**config.mk**
```make
export PLATFORM = ihp-sg13g2
export DESIGN_NAME = channel_err_inj_flat
export DESIGN_NICKNAME = d
export VERILOG_FILES = /design/src/rtl/channel_err_inj_if.sv /design/src/rtl/channel_err_inj.sv /design/src/flat_wrapper.sv
export SDC_FILE = /design/constraint.sdc
export NUM_CORES = 1
export LEC_CHECK = 0
export ABC_AREA = 1
export BUFFER_PORTS_ARGS = -buffer_cell sg13g2_buf_1
export CAP_MARGIN = 20
export CORE_MARGIN = 20
export CORE_UTILIZATION = 45
export DETAILED_ROUTE_END_ITERATION = 7
export PLACE_DENSITY_LB_ADDON = 0.25
export SLEW_MARGIN = 20
export SYNTH_ARGS = -nofsm -noshare
export SYNTH_HDL_FRONTEND = slang
export SYNTH_SLANG_ARGS = --single-unit
```
**constraint.sdc**
```tcl
create_clock -name clk -period 3.5 [get_ports clk]
set_input_delay 0.35 -clock clk [delete_from_list [all_inputs] [get_ports clk]]
set_output_delay 0.35 -clock clk [all_outputs]
set_load 0.005 [all_outputs]
```
**src/rtl/channel_err_inj_if.sv**
```systemverilog
// rtl/channel_err_inj_if.sv - symbol stream and control bundle for channel_err_inj
interface channel_err_inj_if;
  logic        enable_i;
  logic [1:0]  sym_i;
  logic [1:0]  mode_i;
  logic [7:0]  thresh_i;
  logic [7:0]  period_i;
  logic [1:0]  sym_o;
  logic        valid_o;
  logic [1:0]  err_inj;
  logic [11:0] word_ct;
  logic [11:0] error_counter;

  modport master (
    output enable_i, sym_i, mode_i, thresh_i, period_i,
    input  sym_o, valid_o, err_inj, word_ct, error_counter
  );

  modport slave (
    input  enable_i, sym_i, mode_i, thresh_i, period_i,
    output sym_o, valid_o, err_inj, word_ct, error_counter
  );
endinterface

```
**src/rtl/channel_err_inj.sv**
```systemverilog
// rtl/channel_err_inj.sv - single-bit error injector between convolutional encoder and Viterbi decoder
module channel_err_inj #(
  parameter logic [15:0] SEED    = 16'hACE1,
  parameter int          MIN_GAP = 8
) (
  input  logic              clk,
  input  logic              rst,
  channel_err_inj_if.slave  ch
);

  typedef enum logic [1:0] {
    IDLE  = 2'd0,
    ARMED = 2'd1,
    GAP   = 2'd2
  } state_t;

  localparam logic [1:0]  MODE_OFF      = 2'b00;
  localparam logic [1:0]  MODE_RANDOM   = 2'b01;
  localparam logic [1:0]  MODE_PERIODIC = 2'b10;
  localparam logic [1:0]  MODE_ONESHOT  = 2'b11;
  localparam logic [15:0] SEED_INIT     = (SEED == 16'h0000) ? 16'h0001 : SEED;
  localparam logic [7:0]  GAP_LOAD      = 8'(MIN_GAP);
  localparam logic [15:0] LFSR_TAPS     = 16'hB400;
  localparam logic [11:0] CNT_MAX       = 12'hFFF;

  state_t      state_q, state_d;
  logic [15:0] lfsr_q, lfsr_d;
  logic [7:0]  gap_cnt_q, gap_cnt_d;
  logic [7:0]  per_cnt_q, per_cnt_d;
  logic        os_spent_q, os_spent_d;
  logic [1:0]  sym_q, sym_d;
  logic        valid_q, valid_d;
  logic [1:0]  err_q, err_d;
  logic [11:0] word_ct_q, word_ct_d;
  logic [11:0] err_cnt_q, err_cnt_d;

  logic        armed;
  logic        per_hit;
  logic        inject;
  logic [1:0]  mask;

  always_comb begin
    state_d    = state_q;
    lfsr_d     = lfsr_q;
    gap_cnt_d  = gap_cnt_q;
    per_cnt_d  = per_cnt_q;
    os_spent_d = os_spent_q;
    word_ct_d  = word_ct_q;
    err_cnt_d  = err_cnt_q;
    sym_d      = 2'b00;
    valid_d    = 1'b0;
    err_d      = 2'b00;
    armed      = 1'b0;
    per_hit    = 1'b0;
    inject     = 1'b0;
    mask       = 2'b00;

    if (ch.enable_i) begin
      valid_d   = 1'b1;
      word_ct_d = word_ct_q + 12'd1;
      lfsr_d    = {1'b0, lfsr_q[15:1]} ^ (lfsr_q[0] ? LFSR_TAPS : 16'h0000);

      // Periods below 2 have no meaningful wrap point, so the counter is parked.
      if (ch.period_i < 8'd2) begin
        per_cnt_d = 8'd0;
      end else if (per_cnt_q >= ch.period_i - 8'd1) begin
        per_cnt_d = 8'd0;
        per_hit   = 1'b1;
      end else begin
        per_cnt_d = per_cnt_q + 8'd1;
      end

      if (ch.mode_i != MODE_ONESHOT) begin
        os_spent_d = 1'b0;
      end

      unique case (state_q)
        ARMED:   armed = 1'b1;
        IDLE:    armed = !((ch.mode_i == MODE_ONESHOT) && os_spent_q);
        default: armed = 1'b0;
      endcase
      if (ch.mode_i == MODE_OFF) begin
        armed = 1'b0;
      end

      unique case (ch.mode_i)
        MODE_RANDOM: begin
          inject = armed && (lfsr_q[7:0] < ch.thresh_i);
          mask   = lfsr_q[9] ? 2'b10 : 2'b01;
        end
        MODE_PERIODIC: begin
          inject = armed && per_hit;
          mask   = 2'b01;
        end
        MODE_ONESHOT: begin
          inject = armed;
          mask   = 2'b01;
        end
        default: begin
          inject = 1'b0;
          mask   = 2'b00;
        end
      endcase
      if (!inject) begin
        mask = 2'b00;
      end

      // Next state: mode off wins, then injection, then gap countdown.
      if (ch.mode_i == MODE_OFF) begin
        state_d   = IDLE;
        gap_cnt_d = 8'd0;
      end else if (inject) begin
        if (ch.mode_i == MODE_ONESHOT) begin
          state_d    = IDLE;
          os_spent_d = 1'b1;
        end else begin
          state_d   = GAP;
          gap_cnt_d = GAP_LOAD;
        end
      end else if (state_q == GAP) begin
        if (gap_cnt_q <= 8'd1) begin
          gap_cnt_d = 8'd0;
          state_d   = ARMED;
        end else begin
          gap_cnt_d = gap_cnt_q - 8'd1;
        end
      end else if (armed) begin
        state_d = ARMED;
      end

      if (inject && (err_cnt_q != CNT_MAX)) begin
        err_cnt_d = err_cnt_q + 12'd1;
      end

      sym_d = ch.sym_i ^ mask;
      err_d = mask;
    end
  end

  always_ff @(posedge clk or negedge rst) begin
    if (!rst) begin
      state_q    <= IDLE;
      lfsr_q     <= SEED_INIT;
      gap_cnt_q  <= 8'd0;
      per_cnt_q  <= 8'd0;
      os_spent_q <= 1'b0;
      sym_q      <= 2'b00;
      valid_q    <= 1'b0;
      err_q      <= 2'b00;
      word_ct_q  <= 12'd0;
      err_cnt_q  <= 12'd0;
    end else begin
      state_q    <= state_d;
      lfsr_q     <= lfsr_d;
      gap_cnt_q  <= gap_cnt_d;
      per_cnt_q  <= per_cnt_d;
      os_spent_q <= os_spent_d;
      sym_q      <= sym_d;
      valid_q    <= valid_d;
      err_q      <= err_d;
      word_ct_q  <= word_ct_d;
      err_cnt_q  <= err_cnt_d;
    end
  end

  assign ch.sym_o         = sym_q;
  assign ch.valid_o       = valid_q;
  assign ch.err_inj       = err_q;
  assign ch.word_ct       = word_ct_q;
  assign ch.error_counter = err_cnt_q;

endmodule

```
**src/flat_wrapper.sv**
```systemverilog
// flat-port wrapper written by rule: the top's interface ports become plain ports
module channel_err_inj_flat 
#(
  parameter logic [15:0] SEED    = 16'hACE1,
  parameter int          MIN_GAP = 8
)
  (clk, rst, ch_enable_i, ch_sym_i, ch_mode_i, ch_thresh_i, ch_period_i, ch_sym_o, ch_valid_o, ch_err_inj, ch_word_ct, ch_error_counter);
  channel_err_inj_if ch_i ();
  input  logic clk;
  input  logic rst;
  input wire logic [$bits(ch_i.enable_i)-1:0] ch_enable_i;
  input wire logic [$bits(ch_i.sym_i)-1:0] ch_sym_i;
  input wire logic [$bits(ch_i.mode_i)-1:0] ch_mode_i;
  input wire logic [$bits(ch_i.thresh_i)-1:0] ch_thresh_i;
  input wire logic [$bits(ch_i.period_i)-1:0] ch_period_i;
  output wire logic [$bits(ch_i.sym_o)-1:0] ch_sym_o;
  output wire logic [$bits(ch_i.valid_o)-1:0] ch_valid_o;
  output wire logic [$bits(ch_i.err_inj)-1:0] ch_err_inj;
  output wire logic [$bits(ch_i.word_ct)-1:0] ch_word_ct;
  output wire logic [$bits(ch_i.error_counter)-1:0] ch_error_counter;
  assign ch_i.enable_i = ch_enable_i;
  assign ch_i.sym_i = ch_sym_i;
  assign ch_i.mode_i = ch_mode_i;
  assign ch_i.thresh_i = ch_thresh_i;
  assign ch_i.period_i = ch_period_i;
  assign ch_sym_o = ch_i.sym_o;
  assign ch_valid_o = ch_i.valid_o;
  assign ch_err_inj = ch_i.err_inj;
  assign ch_word_ct = ch_i.word_ct;
  assign ch_error_counter = ch_i.error_counter;
  channel_err_inj #(.SEED(SEED), .MIN_GAP(MIN_GAP)) u_core (.clk(clk), .rst(rst), .ch(ch_i));
endmodule
```
**ihp-sg13g2_excerpts/config.mk**
```make
# Excerpt of ihp-sg13g2/config.mk
# A value set with ?= is a default, which the design's own settings replace.
export DONT_USE_CELLS += \
sg13g2_lgcp_1 \
sg13g2_sighold \
sg13g2_slgcp_1 \
sg13g2_dfrbp_2
export MIN_ROUTING_LAYER    ?= Metal2
export MAX_ROUTING_LAYER    ?= Metal5
```
**ihp-sg13g2_excerpts/tech.lef**
```lef
# Excerpt of ihp-sg13g2/lef/sg13g2_tech.lef
LAYER Metal2
  TYPE ROUTING ;
  DIRECTION VERTICAL ;
  PITCH 0.48 ;
  WIDTH 0.20 ;
END Metal2
LAYER Metal3
  TYPE ROUTING ;
  DIRECTION HORIZONTAL ;
  PITCH 0.42 ;
  WIDTH 0.20 ;
END Metal3
LAYER Metal4
  TYPE ROUTING ;
  DIRECTION VERTICAL ;
  PITCH 0.48 ;
  WIDTH 0.20 ;
END Metal4
LAYER Metal5
  TYPE ROUTING ;
  DIRECTION HORIZONTAL ;
  PITCH 0.42 ;
  WIDTH 0.20 ;
END Metal5
# Excerpt of ihp-sg13g2/lef/sg13g2_stdcell.lef
SITE CoreSite
  CLASS CORE ;
  SIZE 0.48 BY 3.78 ;
END CoreSite
```
**ihp-sg13g2_excerpts/setRC.tcl**
```tcl
# Excerpt of ihp-sg13g2/setRC.tcl
# Resistance in kohm and capacitance in pF, per um of wire. Final timing uses extracted values instead.
set_layer_rc -layer Metal2 -resistance 2.53519E-03 -capacitance 1.69121E-04
set_layer_rc -layer Metal3 -resistance 1.54329E-03 -capacitance 1.82832E-04
set_layer_rc -layer Metal4 -resistance 6.31424E-04 -capacitance 1.66454E-04
set_layer_rc -layer Metal5 -resistance 6.84051E-04 -capacitance 8.57431E-05
set_wire_rc -signal -resistance 2.07259E-03 -capacitance 1.73072E-04
set_wire_rc -clock -resistance 2.48603E-03 -capacitance 1.44812E-04
```
**ihp-sg13g2_excerpts/cells.lib**
```liberty
/* Parts of the Liberty data used for synthesis and timing (excerpt, values as in the source). It
   holds, for a selection of cell families, the type with the most total area after synthesis of the
   first run. Some cells of the worst setup path after synthesis of the first run are included. Some
   of that path's arcs have their delay table, in full. The other tables are samples, cut to their
   first index points. Other cells, attributes and tables are omitted. */
/* ihp-sg13g2/lib/sg13g2_stdcell_typ_1p20V_25C.lib */
library (sg13g2_stdcell_typ_1p20V_25C) {
  delay_model : table_lookup;
  capacitive_load_unit (1,pf);
  leakage_power_unit : "1pW";
  time_unit : "1ns";
  voltage_unit : "1V";
  nom_temperature : 25;
  nom_voltage : 1.2;
  operating_conditions (sg13g2_stdcell_typ_1p20V_25C) {
    process : 1;
    temperature : 25;
    voltage : 1.2;
  }
  power_lut_template (POWER_7x7ds1) {
    variable_1 : input_transition_time;
    variable_2 : total_output_net_capacitance;
  }
  lu_table_template (TIMING_DELAY_7x7ds1) {
    variable_1 : input_net_transition;
    variable_2 : total_output_net_capacitance;
  }
  power_lut_template (passive_POWER_7x1ds1) {
    variable_1 : input_transition_time;
  }
  cell (sg13g2_dfrbpq_1) {
    area : 48.9888;
    cell_leakage_power : 510.516;
    pin (Q) {
      direction : "output";
      function : "IQ";
      max_capacitance : 0.3;
    }
    pin (CLK) {
      direction : "input";
      capacitance : 0.00276968;
      internal_power () {
        rise_power (passive_POWER_7x1ds1) {
          index_1 ("0.0186, 0.0966");
          values ( \
            "0.0110468, 0.0106605" \
          );
        }
      }
    }
    pin (D) {
      direction : "input";
      capacitance : 0.00141962;
    }
    pin (RESET_B) {
      direction : "input";
      capacitance : 0.00508666;
    }
    ff (IQ,IQN) {
      clear : "RESET_B'";
      clocked_on : "CLK";
      next_state : "D";
    }
  }
  cell (sg13g2_inv_2) {
    area : 7.2576;
    pin (Y) {
      direction : "output";
      function : "!(A)";
      max_capacitance : 0.6;
      timing () {
        related_pin : "A";
        timing_sense : negative_unate;
        timing_type : combinational;
        cell_rise (TIMING_DELAY_7x7ds1) {
          index_1 ("0.0186, 0.0966, 0.174, 0.3294, 0.6408, 1.263, 2.5074");
          index_2 ("0.001, 0.0468, 0.078, 0.1296, 0.216, 0.36, 0.6");
          values ( \
            "0.0178818, 0.0843021, 0.127549, 0.198992, 0.318416, 0.517816, 0.849262", \
            "0.0336635, 0.126716, 0.171697, 0.243441, 0.362913, 0.562381, 0.893961", \
            "0.0413265, 0.160105, 0.210484, 0.285225, 0.40538, 0.604393, 0.936297", \
            "0.0504743, 0.212087, 0.275556, 0.362528, 0.490817, 0.692684, 1.02415", \
            "0.0607632, 0.287058, 0.372857, 0.486796, 0.641531, 0.862875, 1.20346", \
            "0.0707555, 0.383972, 0.507, 0.661913, 0.86813, 1.14253, 1.5285", \
            "0.0768273, 0.504002, 0.678295, 0.903117, 1.18919, 1.56176, 2.05379" \
          );
        }
      }
    }
    pin (A) {
      direction : "input";
      capacitance : 0.00567488;
    }
  }
  cell (sg13g2_nand2_1) {
    area : 7.2576;
    cell_leakage_power : 81.2456;
    pin (Y) {
      direction : "output";
      function : "!(A*B)";
      max_capacitance : 0.3;
      internal_power () {
        related_pin : "B";
        rise_power (POWER_7x7ds1) {
          index_1 ("0.0186, 0.0966, 0.174");
          index_2 ("0.001, 0.0234, 0.039");
          values ( \
            "0.00191815, 0.00206323, 0.00203896", \
            "0.00176814, 0.00192937, 0.00193448", \
            "0.00188254, 0.00186873, 0.00190522" \
          );
        }
      }
    }
    pin (A) {
      direction : "input";
      capacitance : 0.00288593;
    }
    pin (B) {
      direction : "input";
      capacitance : 0.00297812;
    }
  }
  cell (sg13g2_nand2_2) {
    area : 10.8864;
    pin (Y) {
      direction : "output";
      function : "!(A*B)";
      max_capacitance : 0.6;
      timing () {
        related_pin : "A";
        timing_sense : negative_unate;
        timing_type : combinational;
        cell_fall (TIMING_DELAY_7x7ds1) {
          index_1 ("0.0186, 0.0966, 0.174, 0.3294, 0.6408, 1.263, 2.5074");
          index_2 ("0.001, 0.0468, 0.078, 0.1296, 0.216, 0.36, 0.6");
          values ( \
            "0.027759, 0.128487, 0.194985, 0.3049, 0.488909, 0.795165, 1.30555", \
            "0.0486642, 0.169885, 0.237191, 0.347275, 0.531201, 0.837848, 1.34838", \
            "0.0604594, 0.205843, 0.277278, 0.388975, 0.572965, 0.879277, 1.39052", \
            "0.0763355, 0.262417, 0.345925, 0.467489, 0.655471, 0.962134, 1.4726", \
            "0.099341, 0.346731, 0.452737, 0.598365, 0.809961, 1.12933, 1.64114", \
            "0.131764, 0.467953, 0.607116, 0.796369, 1.05556, 1.42464, 1.97195", \
            "0.178595, 0.631576, 0.82412, 1.07624, 1.41814, 1.88283, 2.53313" \
          );
        }
      }
    }
    pin (A) {
      direction : "input";
      capacitance : 0.00559162;
    }
    pin (B) {
      direction : "input";
      capacitance : 0.00571313;
    }
  }
  cell (sg13g2_nor2_1) {
    area : 7.2576;
    cell_leakage_power : 82.9235;
    pin (Y) {
      direction : "output";
      function : "!(A+B)";
      max_capacitance : 0.3;
    }
    pin (A) {
      direction : "input";
      capacitance : 0.00304068;
    }
    pin (B) {
      direction : "input";
      capacitance : 0.00291906;
    }
  }
  cell (sg13g2_nor2_2) {
    area : 10.8864;
    pin (Y) {
      direction : "output";
      function : "!(A+B)";
      max_capacitance : 0.3;
      timing () {
        related_pin : "A";
        timing_sense : negative_unate;
        timing_type : combinational;
        cell_rise (TIMING_DELAY_7x7ds1) {
          index_1 ("0.0186, 0.0966, 0.174, 0.3294, 0.6408, 1.263, 2.5074");
          index_2 ("0.001, 0.0234, 0.039, 0.0648, 0.108, 0.18, 0.3");
          values ( \
            "0.0393946, 0.106203, 0.15156, 0.226241, 0.351065, 0.55913, 0.905332", \
            "0.0627281, 0.136898, 0.183051, 0.258155, 0.383367, 0.591488, 0.938075", \
            "0.0745904, 0.16073, 0.209575, 0.286174, 0.411712, 0.620061, 0.966714", \
            "0.0886413, 0.198483, 0.254663, 0.338018, 0.468399, 0.678387, 1.02547", \
            "0.103554, 0.253653, 0.325128, 0.424193, 0.570256, 0.792368, 1.14477", \
            "0.12346, 0.326083, 0.422011, 0.551189, 0.728166, 0.984079, 1.36435", \
            "0.151259, 0.4223, 0.551574, 0.725507, 0.961217, 1.27751, 1.72753" \
          );
        }
      }
    }
    pin (A) {
      direction : "input";
      capacitance : 0.00580332;
    }
    pin (B) {
      direction : "input";
      capacitance : 0.00560432;
    }
  }
  cell (sg13g2_xnor2_1) {
    area : 14.5152;
    cell_leakage_power : 194.767;
    pin (Y) {
      direction : "output";
      function : "!(A^B)";
      max_capacitance : 0.3;
    }
    pin (A) {
      direction : "input";
      capacitance : 0.00562179;
    }
    pin (B) {
      direction : "input";
      capacitance : 0.00508831;
    }
  }
}
```
-- Word-level counts from Yosys, hierarchy flattened
Cells that the tools add are included.
- bits in registers: 64
- output and inout bits: 29
- word-level logic and storage cells: 76
- add/subtract/negate cells: 5
- $lt $le $gt $ge: 4
- equality and inequality tests: 9
- mux-type cells: 33
- bitwise operators: 2
- reductions and logical operators: 13
- operators with widths (cell ; count):
    2-to-1 mux 8 bit ; 7
    adder 12 x 1 -> 12 bit (second input constant) ; 2
    2-to-1 mux 2 bit ; 11
    2-to-1 mux 16 bit ; 1
    subtractor 8 x 1 -> 8 bit (second input constant) ; 2
    XOR 15 x 16 -> 16 bit ; 1
    inequality test 12 bit (second input constant) ; 1
    2-to-1 mux 1 bit ; 11
    adder 8 x 1 -> 8 bit (second input constant) ; 1
    >= comparator 8 bit ; 1
    less-or-equal comparator 8 x 1 -> 1 bit (second input constant) ; 1
    less-than comparator 8 x 2 -> 1 bit (second input constant) ; 1
    less-than comparator 8 bit ; 1
    == test 2 bit (second input constant) ; 3
    AND reduction 3 bit ; 2
    == test 2 x 1 -> 1 bit (second input constant) ; 2
    logical AND 1 bit ; 4
    logical NOT 2 bit ; 2
    inequality test 4 x 2 -> 1 bit (second input constant) ; 1
    one-hot mux 2 bit (2 select lines) ; 1
    nonzero test 4 bit ; 1
    inequality test 3 bit (second input constant) ; 1
    one-hot mux 1 bit (3 select lines) ; 1
    nonzero test 3 bit ; 1
    other kinds (6) ; 6

-- Logic depth before layout (Yosys ltp)
Gate-level depths: netlist of the first run.
- depth after elaboration: 13
- depth in mapped cells: 19
- gate-level depth less buffers: 19

-- Worst setup path after synthesis of the first run
No wires, ideal clock.
- kind: input port to flip-flop
- from: input port ch_period_i[1]
- to: register u_core.gap_cnt_q[0]
- arrival time: 1504 ps
- required time: 3371 ps
- slack: 1867 ps
- cell stages on the path: 15
- path buffers: 0
- path through: nor2_2 > nand2_2 > nor2_2 > nand3_1 > xor2_1 > or2_2 > nand3_1 > nand2_2 > nand2_2 > nand3_1 > inv_2 > nand2_1 > nand2_2 > nand2_1 > o21ai_1
- word-level cells in the longest chain between the ends: 10
- elaborated cells between the ends (all ways): 14
- classes of those cells: add/sub: 1; order compare: 2; eq/ne: 1; mux: 7; reduce/logical: 3
- ends and longest elaborated chain (item ; RTL line ; source):
    from (decl) ; flat_wrapper.sv:15 ; input wire logic [$bits(ch_i.period_i)-1:0] ch_period_i;
    subtractor 8 x 1 -> 8 bit ; channel_err_inj.sv:66 ; end else if (per_cnt_q >= ch.period_i - 8'd1) begin
    >= comparator 8 bit ; channel_err_inj.sv:66 ;
    2-to-1 mux 1 bit ; channel_err_inj.sv:66 ;
    2-to-1 mux 1 bit (*) ; channel_err_inj.sv:64 ; if (ch.period_i < 8'd2) begin
    2-to-1 mux 1 bit (*) ; channel_err_inj.sv:58 ; if (ch.enable_i) begin
    logical AND 1 bit (*) ; channel_err_inj.sv:92 ; inject = armed && per_hit;
    one-hot mux 1 bit (3 select lines) (*) ; channel_err_inj.sv:86 ; unique case (ch.mode_i)
    2-to-1 mux 1 bit (*) ; channel_err_inj.sv:58 ;
    inequality test 3 bit (no line), or another cell as far along ; -- ;
    AND reduction 3 bit (no line) / 2-to-1 mux 8 bit (equally long branches) ; -- ;
    to (signal assigned) ; channel_err_inj.sv:155 ; gap_cnt_q <= gap_cnt_d;
    to (decl) ; channel_err_inj.sv:28 ; logic [7:0] gap_cnt_q, gap_cnt_d;
Every way passes the cells marked *; elsewhere a longest branch is shown, timed or not. The select of a mux whose other input is x is not followed.
A chain may end at the register's enable or synchronous reset.

-- Worst setup path after layout of the first run
- from: register u_core.err_cnt_q[0] (netlist: u_core.ch.error_counter[0])
- to: register u_core.err_cnt_q[7] (netlist: u_core.ch.error_counter[7])
- word-level cells in the longest chain between the ends: 3
- elaborated cells between the ends (all ways): 4
- classes of those cells: add/sub: 1; eq/ne: 1; reduce/logical: 2
- ends and longest elaborated chain (item ; RTL line ; source):
    from (decl) ; channel_err_inj.sv:35 ; logic [11:0] err_cnt_q, err_cnt_d;
    from (signal assigned) ; channel_err_inj.sv:162 ; err_cnt_q <= err_cnt_d;
    branches (longest 3 deep; another with adder 12 x 1 -> 12 bit) ; -- ;
Parallel ways; which one is timed is not known.

-- The excerpt's cells in the synthesized netlist of the first run
- instances and area (cell type ; count ; total area (µm²)):
    dfrbpq_1 ; 64 ; 3135.3
    nand2_1 ; 55 ; 399.2
    nor2_1 ; 50 ; 362.9
    xnor2_1 ; 21 ; 304.8
    nand2_2 ; 6 ; 65.3
    nor2_2 ; 3 ; 32.7
    inv_2 ; 2 ; 14.5
    types not in the excerpt (18) ; 170 ; 1496.7
    all cells ; 371 ; 5811.4

-- Slew, load and delay along the worst setup path after synthesis of the first run
No wires, ideal clock.
- kind: input port to flip-flop
- arrival at the input port: 0.3500 ns
- arcs (cell type ; arc ; edges ; input slew (ns) ; output load (pF) ; cell delay (ns)):
    nor2_2 ; A to Y ; fall to rise ; 0.0000 ; 0.0115 ; 0.0644
    nand2_2 ; A to Y ; rise to fall ; 0.0632 ; 0.0164 ; 0.0774
    nor2_2 ; B to Y ; fall to rise ; 0.0666 ; 0.0110 ; 0.0777
    nand3_1 ; A to Y ; rise to fall ; 0.0701 ; 0.0105 ; 0.1219
    xor2_1 ; B to X ; fall to fall ; 0.1154 ; 0.0053 ; 0.1293
    or2_2 ; B to X ; fall to fall ; 0.0673 ; 0.0059 ; 0.1441
    nand3_1 ; B to Y ; fall to rise ; 0.0379 ; 0.0057 ; 0.0504
    nand2_2 ; A to Y ; rise to fall ; 0.0476 ; 0.0085 ; 0.0534
    nand2_2 ; A to Y ; fall to rise ; 0.0427 ; 0.0088 ; 0.0387
    nand3_1 ; A to Y ; rise to fall ; 0.0348 ; 0.0137 ; 0.1276
    inv_2 ; A to Y ; fall to rise ; 0.1363 ; 0.0090 ; 0.0562
    nand2_1 ; A to Y ; rise to fall ; 0.0458 ; 0.0055 ; 0.0583
    nand2_2 ; A to Y ; fall to rise ; 0.0480 ; 0.0240 ; 0.0652
    nand2_1 ; A to Y ; rise to fall ; 0.0694 ; 0.0031 ; 0.0550
    o21ai_1 ; B1 to Y ; fall to rise ; 0.0399 ; 0.0014 ; 0.0342
- arrival time: 1.5038 ns
- required time: 3.3711 ns
- slack: 1.8673 ns

==> results of run 1 <==
layout make-up:
class / count / share of cell area (%)
repair buffers: 67 / 7.30
inverters: 46 / 3.81
clock buffers: 17 / 5.88
flip-flops and latches: 64 / 47.1
multi-input cells: 257 / 35.9
metrics by stage:
| stage | instances | instance area, µm² | hold WS (ps) | power, µW |
|---|---|---|---|---|
| floorplan | 371 | 5810 | 246 | 1600 |
| global placement | 434 | 6270 | 257 | 1740 |
| detailed placement | 434 | 6270 | 254 | 1750 |
| CTS | 451 | 6660 | 207 | 2300 |
| global route | 451 | 6660 | 194 | 2390 |
| finish | 451 | 6660 | 216 | 2280 |
layout by cell type (no fill, tap or decap), drive strengths merged:
cell type	n
a21o	1
nor4	2
inv	46
nor2	53
nor2b	14
xor2	12
nand2	61
nand3	15
nor3	7
a21oi	28
o21ai	22
xnor2	21
and2	2
dfrbpq	64
and3	3
nand4	4
a22oi	4
mux2	2
or2	1
buf	84
nand2b	5
state kept, by name (all words and copies together), names as in the netlist:
name	cells
u_core.lfsr_q	16
u_core.ch.error_counter	12
u_core.ch.word_ct	12
u_core.gap_cnt_q	8
u_core.per_cnt_q	8
u_core.ch.err_inj	2
u_core.ch.sym_o	2
u_core.state_q	2
u_core.ch.valid_o	1
u_core.os_spent_q	1
worst register-to-register path, stage delays in order, from the launching register on:
cell and delay, ps:
dfrbpq_1 220, nand2_1 80, nor2_1 90, nand2_1 70, inv_1 60, nand2_1 70, nor2_1 60, inv_1 50
nor2_1 110, nand3_1 130, nor2_1 80, inv_1 50, nor2_1 80, a21oi_1 90, nand2_2 110, inv_2 80
nand2_1 50, xnor2_1 80
report_power, final:
part           internal [µW]  switching (µW)
registers               1240            98.3
clock network            344             196
logic                    186             217
routing by layer:
layer	wire [µm]	vias up
Metal1	-	1391
Metal2	4970	1083
Metal3	4370	35
Metal4	116	0
Metal5	0	-
final timing paths:
| kind | end | slack [ps] | from |
|---|---|---|---|
| max | u_core.ch.error_counter[7] | 1820 | u_core.ch.error_counter[0] |
| min | u_core.ch.sym_o[1] | 220 | ch_sym_i[1] |
| max reg2reg | u_core.ch.error_counter[7] | 1820 | u_core.ch.error_counter[0] |
| min reg2reg | u_core.lfsr_q[9] | 260 | u_core.lfsr_q[10] |
| max in group asynchronous | u_core.ch.err_inj[1] | 2480 | rst |
| min in group asynchronous | u_core.ch.error_counter[5] | 330 | rst |
kinds of logic after synthesis:
group / Yosys count
muxes: 2
and+or+nand+nor: 167
DFF: 64
xor gates and xnor gates: 33
buffers and inverters: 50
AOI/OAI and AO/OA: 55
==> results.cfg, run 1 <==
[timing]
finalClockSkew_ps = 3.09
drv_fanout = 1
worstMarginPinSlew_ps = 321
setup_slack_ps = 1820
fmax_mhz = 596
max_slew_margin_pct = 87.2
slew_violations = 0
period_share_pct = 47.9
setup_viol = 0
finalHoldViolCount = 0
layout_min_cycle_time_ps = 1680
tns_ps = 0
grt_setup_unrepaired = no

[layout]
diodes = 0
drive_gt1_share_pct = 6.65
seqCellArea_um2 = 3140
nets = 476
fillers = 727
syn2layout_area_growth_pct = 14.6
multi_input_area_um2 = 2390
fin_util_pct = 53.6

[cts]
htree_levels = 4
cts_buffers = 17
cts_setup_buffers = 0
clk_transition_reported_paths_ps = 30
clkLatencyLatePin_ps = 330
cts.sinks = 64
clk_path_buf_depth = 2
root_buffer = buf_4
hold_buffers = 0
cts_resized = 0
cts_tree = done

[global_route]
grtUsagemetal4_pct = 0
grt_util_metal3_pct = 9.93
grt_overflow = 0
grt_pass1_wl_um = 15500
grt-busiest-layer = Metal2
grt_pass1_vias = 2644
gr-usage-metal2_pct = 14.0
grt_max_degree = 17
antenna_found_initial = 0
track_usage_pct = 5.86

[power]
p_leak_uw = 0.389
vdd_drop_max_mv = 6.35
power_density_nw_per_um2 = 342

[run_status]
violations = max-fanout violations
status = finished with violations

[logic_synthesis]
synthMuxAreaShare_pct = 0.624
syn_nets = 394
syn_inst = 371
ys_warn_count = 1
synthSimpleGateAreaFrac_pct = 23.5
syn_avg_cell_area_um2 = 15.7
synth.distinct_cells = 25
yosysTopAreaCell = dfrbpq_1
synth_most_common_cell = dfrbpq_1
synth_comb_area_leader = simple AND/OR/NAND/NOR gates
ys_seq_elements = 64
synthTopCellsByCount = dfrbpq_1, nand2_1, nor2_1
synth_top_area_share_pct = 54.0
synth_top_flop_cell = dfrbpq_1
synthXorXnorAreaFrac_pct = 8.24
synth_area_um2 = 5810
synth_area_leaders = dfrbpq_1, nand2_1, nor2_1, xnor2_1, a21oi_1
seq_area_frac_synth_pct = 54.0
synth-compound-area-share_pct = 8.77

[min_path]
hold_depth = 3
hold_class = in2reg

[die]
die-area_um2 = 23600
placementRows = 29
design.core.area_um2 = 12400
initial_utilization_pct = 46.8
nWellTaps = 0
die_x_um = 154
io-pin-count = 52
die_h_um = 154

[place]
pre_cts_ws_ps = 1550
dp_hpwl_um = 7450
globalplace.congestion = 0.508
io_buffers = 51

[setup_path]
max_stage_delay_ps = 220
critPathMostFrequentCell = nor2_1
cp.depth = 17
worstRegToRegCells = 17
worst-path-max-fanout = 8
crit_slowest_cell = dfrbpq_1
crit_family = simple AND/OR/NAND/NOR gates
worstSetupEndpointType = flop
cp_data_required_time_ps = 3710
path_cells = nand2_1, nor2_1, nand2_1, inv_1, nand2_1, nor2_1, inv_1, nor2_1, nand3_1, nor2_1, inv_1, nor2_1, a21oi_1, nand2_2, inv_2, nand2_1, xnor2_1
worst-path-buf-inv = 4
cp_data_arrival_time_ps = 1880
crit_path_start_kind = flop
crit_type = reg2reg

[detailed_routing]
viasPerCell = 5.56
ant_nets = 0
route.detailed.drc = 0
post_drt_wl_per_cell_um = 21.0
vias = 2509
dr.pass1.iters = 4
drt_iter0_drc = 77
routed_wirelength_um = 9460

[flow_run]
maxCapViolCount = 0
No activity file was read; power rests on OpenSTA's default activity.
==> inputs of run 2 (changes only) <==
--- a/config.mk
+++ b/config.mk
@@ -5,7 +5,7 @@
 export SDC_FILE = /design/constraint.sdc
 export NUM_CORES = 1
 export LEC_CHECK = 0
-export ABC_AREA = 1
+export ABC_AREA = 0
 export BUFFER_PORTS_ARGS = -buffer_cell sg13g2_buf_1
 export CAP_MARGIN = 20
 export CORE_MARGIN = 20
==> constraint.sdc (replaced) <==
create_clock -name clk -period 1.45 [get_ports clk]
set_input_delay 0.145 -clock clk [delete_from_list [all_inputs] [get_ports clk]]
set_output_delay 0.145 -clock clk [all_outputs]
set_load 0.005 [all_outputs]
==> results.cfg, run 2 <==
[cts]
root_buffer = buf_4
cts.sinks = 64
clk_path_buf_depth = 2
cts_buffers = 17
htree_levels = 4
clkLatencyLatePin_ps = 320
clk_transition_reported_paths_ps = 30
cts_tree = done

[global_route]
grt_overflow = 0
grt_max_degree = 17
antenna_found_initial = 0
grt_pass1_vias = 2895
track_usage_pct = 6.37
grt_pass1_wl_um = 17600

[layout]
drive_gt1_share_pct = 11.4
nets = 524
largest-register = u_core.lfsr_q
layout_commonest_cell = buf_1
syn2layout_area_growth_pct = 23.4
diodes = 0
design_area_um2 = 7470
final_cell_mix = buf_1, dfrbpq_1, nor2_1
largest_reg_flops = 16

[detailed_routing]
routed_wirelength_um = 11100
dr.pass1.iters = 4
ant_nets = 0
route.detailed.drc = 0
drt_iter0_drc = 122
wl_metal2_um = 6190
vias = 2977
post_drt_wl_per_cell_um = 22.2
wl_metal3_um = 4530
wl_metal4_um = 350
dr.max_layer_used = Metal4
viasPerCell = 5.97

[timing]
setup_viol = 20
grt_setup_unrepaired = yes
drv_fanout = 1
worstMarginPinSlew_ps = 277
period_share_pct = 106
fmax_mhz = 653
finalClockSkew_ps = 3.82
setup_slack_ps = -82.5
slew_violations = 0
max_slew_margin_pct = 89.0
finalHoldViolCount = 0
layout_min_cycle_time_ps = 1530

[logic_synthesis]
syn_avg_cell_area_um2 = 16.9
synth_top_flop_cell = dfrbpq_1
synth_area_um2 = 6050
synth_area_leaders = dfrbpq_1, xnor2_1, o21ai_1, nor2_1, nand2_1
seq_area_frac_synth_pct = 51.8
synth_top_area_share_pct = 51.8
syn_nets = 382
synthTopCellsByCount = dfrbpq_1, nor2_1, o21ai_1
synth_most_common_cell = dfrbpq_1
synth.distinct_cells = 32
yosysTopAreaCell = dfrbpq_1
syn_inst = 359
ys_warn_count = 1
ys_seq_elements = 64

[setup_path]
worstRegToRegCells = 10
worst-path-max-fanout = 8
crit_type = reg2reg
rr_startpoint = u_core.per_cnt_q[1]
r2r_setup_slack_ps = -80
critPathLaunch = u_core.per_cnt_q[1]
crit_path_start_kind = flop
cp_data_required_time_ps = 1650
cp_data_arrival_time_ps = 1730
worstSetupEndpointType = flop

[run_status]
status = finished with violations
violations = max-fanout violations, negative setup slack

[flow_run]
maxCapViolCount = 0

[die]
placementRows = 29
design.core.area_um2 = 12700
die_h_um = 156
die-area_um2 = 24300
io-pin-count = 52
initial_utilization_pct = 47.7
die_x_um = 156
nWellTaps = 0

[power]
total_power_uw = 5930
vdd_drop_max_mv = 19.5
p_leak_uw = 0.368
power_density_nw_per_um2 = 795

[min_path]
hold_depth = 3
hp-start = ch_sym_i[0]
hold_class = in2reg

[place]
io_buffers = 51
globalplace.congestion = 0.469
dp_hpwl_um = 8680
dpl_cell_area_um2 = 6870
run 2: cell type report:
| cell class | count | area, µm² |
|---|---|---|
| fill | 671 | 5210 |
| sequential | 64 | 3140 |
| multi-input combinational | 261 | 2780 |
| timing repair buffer | 134 | 1030 |
| clock buffer | 17 | 392 |
| inverter | 23 | 125 |
run 2: report_power, final:
part / total (µW) / switching (µW) / internal (µW)
registers: 3310 / 235 / 3070
logic: 1330 / 695 / 631
clock network: 1300 / 471 / 828
total: 5930 / 1400 / 4530
run 2: worst paths after layout:
path	end
worst max-delay path	u_core.ch.error_counter[3]
worst min-delay path	u_core.ch.sym_o[0]
worst max register to register	u_core.ch.error_counter[3]
worst min register to register	u_core.lfsr_q[11]
max in group asynchronous	u_core.ch.word_ct[7]
min in group asynchronous	u_core.ch.error_counter[4]
run 2: metrics by stage:
| step | util [%] | std cells | setup TNS, ps | hold WS [ps] | setup slack, ps |
|---|---|---|---|---|---|
| final | 58.9 | 499 | -1070 | 29.2 | -82.5 |
| after global routing | 58.9 | 499 | -3700 | 17.7 | -174 |
| after CTS | 57.5 | 488 | -1590 | 11.1 | -119 |
| after detailed placement | 54.1 | 470 | -6040 | 267 | -280 |
| after global placement | 54.1 | 470 | -5030 | 257 | -231 |
| after floorplan | - | 359 | -29.4 | 177 | -7.70 |
run 2: layer usage:
layer   global-route usage [%]  up-vias
Metal1                       -     1565
Metal2                    17.1     1353
Metal3                    9.29       59
Metal4                       0        0
Metal5                       0        -
run 2: kinds of logic after synthesis:
kind of cell,count (synthesis),share of synthesized area (%)
compound gates,70,11.8
flops,64,51.8
simple gates,147,21.7
xor+xnor,38,9.12
mux,6,1.80
buf+inv,34,3.69
run 2: timing repair:
action,4_1_cts,5_1_grt
hold endpoints to repair,0,1
setup buffers,1,11
gates resized for setup,7,20
pin swaps,17,21
hold buffers,0,1
endpoints found under the setup margin,27,34
run 2: worst max-delay path, cell delays in order, from the launching register on:
cell	delay [ps]
dfrbpq_2	200
and2_1	90
o21ai_1	50
a221oi_1	160
o21ai_1	110
a221oi_1	250
buf_8	140
a21oi_2	70
buf_8	100
nor4_2	130
xor2_1	120
==> inputs of run 3 (changes only) <==
--- a/config.mk
+++ b/config.mk
@@ -9,9 +9,10 @@
 export BUFFER_PORTS_ARGS = -buffer_cell sg13g2_buf_1
 export CAP_MARGIN = 20
 export CORE_MARGIN = 20
-export CORE_UTILIZATION = 45
+export CORE_UTILIZATION = 52
 export DETAILED_ROUTE_END_ITERATION = 7
 export PLACE_DENSITY_LB_ADDON = 0.25
+export RECOVER_POWER = 100
 export SLEW_MARGIN = 20
 export SYNTH_ARGS = -nofsm -noshare
 export SYNTH_HDL_FRONTEND = slang
==> results.cfg, run 3 (same netlist as run 2, synthesis figures left out) <==
[setup_path]
crit_type = reg2reg
crit_family = compound AO/OA/AOI/OAI gates
cp_data_required_time_ps = 1650
path_cells = nand2_1, and2_1, a221oi_1, o21ai_1, a221oi_1, buf_2, a21oi_2, buf_4, nor4_2, xor2_1
cp_data_arrival_time_ps = 1650
crit_path_start_kind = flop
worst-path-max-fanout = 8
critPathMostFrequentCell = a221oi_1
crit_slowest_cell = dfrbpq_2
worstSetupEndpointType = flop
worst-path-buf-inv = 2
max_stage_delay_ps = 200

[timing]
finalHoldViolCount = 0
setup_viol = 0
grt_setup_unrepaired = yes
drv_fanout = 1
period_share_pct = 99.7
tns_ps = 0
finalClockSkew_ps = 5.37
fmax_mhz = 692
slew_violations = 0
layout_min_cycle_time_ps = 1450
fin_hold_ws_ps = 31.9
max_slew_margin_pct = 89.1
worstMarginPinSlew_ps = 274

[global_route]
grt_pass1_vias = 2988
antenna_found_initial = 0
grt_overflow = 0
grt-busiest-layer = Metal2
track_usage_pct = 7.25
grtUsagemetal4_pct = 0
grt_pass1_wl_um = 18100
grt_max_degree = 17
gr-usage-metal2_pct = 19.0
grt_util_metal3_pct = 10.9

[place]
dp_hpwl_um = 8530
globalplace.congestion = 0.494
io_buffers = 51

[die]
die_h_um = 148
nWellTaps = 0
placementRows = 27
die-area_um2 = 21900
design.core.area_um2 = 11000
io-pin-count = 52
initial_utilization_pct = 55.1
die_x_um = 148

[cts]
htree_levels = 4
cts_tree = done
cts_buffers = 17
clkLatencyLatePin_ps = 320
hold_buffers = 0
root_buffer = buf_4
cts.sinks = 64
clk_transition_reported_paths_ps = 30
clk_path_buf_depth = 2

[min_path]
hold_class = in2reg

[layout]
final_cell_mix = buf_1, dfrbpq_1, nor2_1
largest-register = u_core.lfsr_q
drive_gt1_share_pct = 9.61
nets = 514
layout_commonest_cell = buf_1
largest_reg_flops = 16
fillers = 561
syn2layout_area_growth_pct = 21.1
diodes = 0

[detailed_routing]
ant_nets = 0
route.detailed.drc = 0
post_drt_wl_per_cell_um = 22.4
vias = 2876
routed_wirelength_um = 10900
viasPerCell = 5.88
drt_iter0_drc = 134
dr.pass1.iters = 4

[flow_run]
maxCapViolCount = 0

[power]
power_density_nw_per_um2 = 799
vdd_drop_max_mv = 8.57
p_leak_uw = 0.268

[run_status]
violations = max-fanout violations
status = finished with violations
run 3: changes by cell type in the layout (fill, tap and decap cells not counted), sizes merged:
cell / before / now
buf: 150 / 141
dlygate4sd3: 1 / 0
run 3: worst paths after layout:
kind / from / end / slack [ps] / cells after the start
max: u_core.per_cnt_q[3] / u_core.ch.error_counter[3] / 5 / 10
max reg2reg: u_core.per_cnt_q[3] / u_core.ch.error_counter[3] / 5 / 10
min in group asynchronous: rst / u_core.ch.error_counter[1] / 100 / 1
min reg2reg: u_core.lfsr_q[12] / u_core.lfsr_q[11] / 270 / 1
max in group asynchronous: rst / u_core.per_cnt_q[2] / 840 / 3
min: ch_sym_i[1] / u_core.ch.sym_o[1] / 30 / 3
run 3: final cells by class:
| type | instances | area (µm²) | share of cell area [%] |
|---|---|---|---|
| Clock buffer | 17 | 392 | 5.35 |
| Multi-Input combinational cell | 261 | 2740 | 37.4 |
| Inverter | 23 | 125 | 1.71 |
| Timing Repair Buffer | 124 | 922 | 12.6 |
| Sequential cell | 64 | 3140 | 42.9 |
run 3: metrics by stage:
| step | setup WS [ps] | area [µm²] | power (µW) | utilization [%] | cells |
|---|---|---|---|---|---|
| 2_1_floorplan | -7.70 | 6050 | 4070 | - | 359 |
| 3_3_place_gp | -172 | 6820 | 4480 | 62.2 | 462 |
| 3_5_place_dp | -240 | 6820 | 4540 | 62.2 | 462 |
| 4_1_cts | -21.9 | 7240 | 5860 | 66.0 | 481 |
| 5_1_grt | -94.2 | 7320 | 6160 | 66.7 | 489 |
| 6_report | 4.97 | 7320 | 5850 | 66.7 | 489 |
run 3: what timing repair did:
item,in CTS,in global routing
gates cloned,0,0
endpoints found under the hold margin,0,0
gates resized for setup,5,16
setup buffers,2,8
pin swaps,10,25
endpoints found under the setup margin,10,31
run 3: tightest hold or removal path, stage by stage:
cell and delay (ps):
buf_1 70, xnor2_1 80, nor2_1 30
run 3: routing by layer:
layer / wire, µm / vias to the layer above
Metal4: 216 / 0
Metal5: 0 / -
Metal3: 4520 / 61
Metal2: 6200 / 1269
Metal1: - / 1546
run 3: power by group:
part           internal (µW)  switching, µW
registers               3070            240
clock network            828            464
logic                    582            663
total                   4480           1370
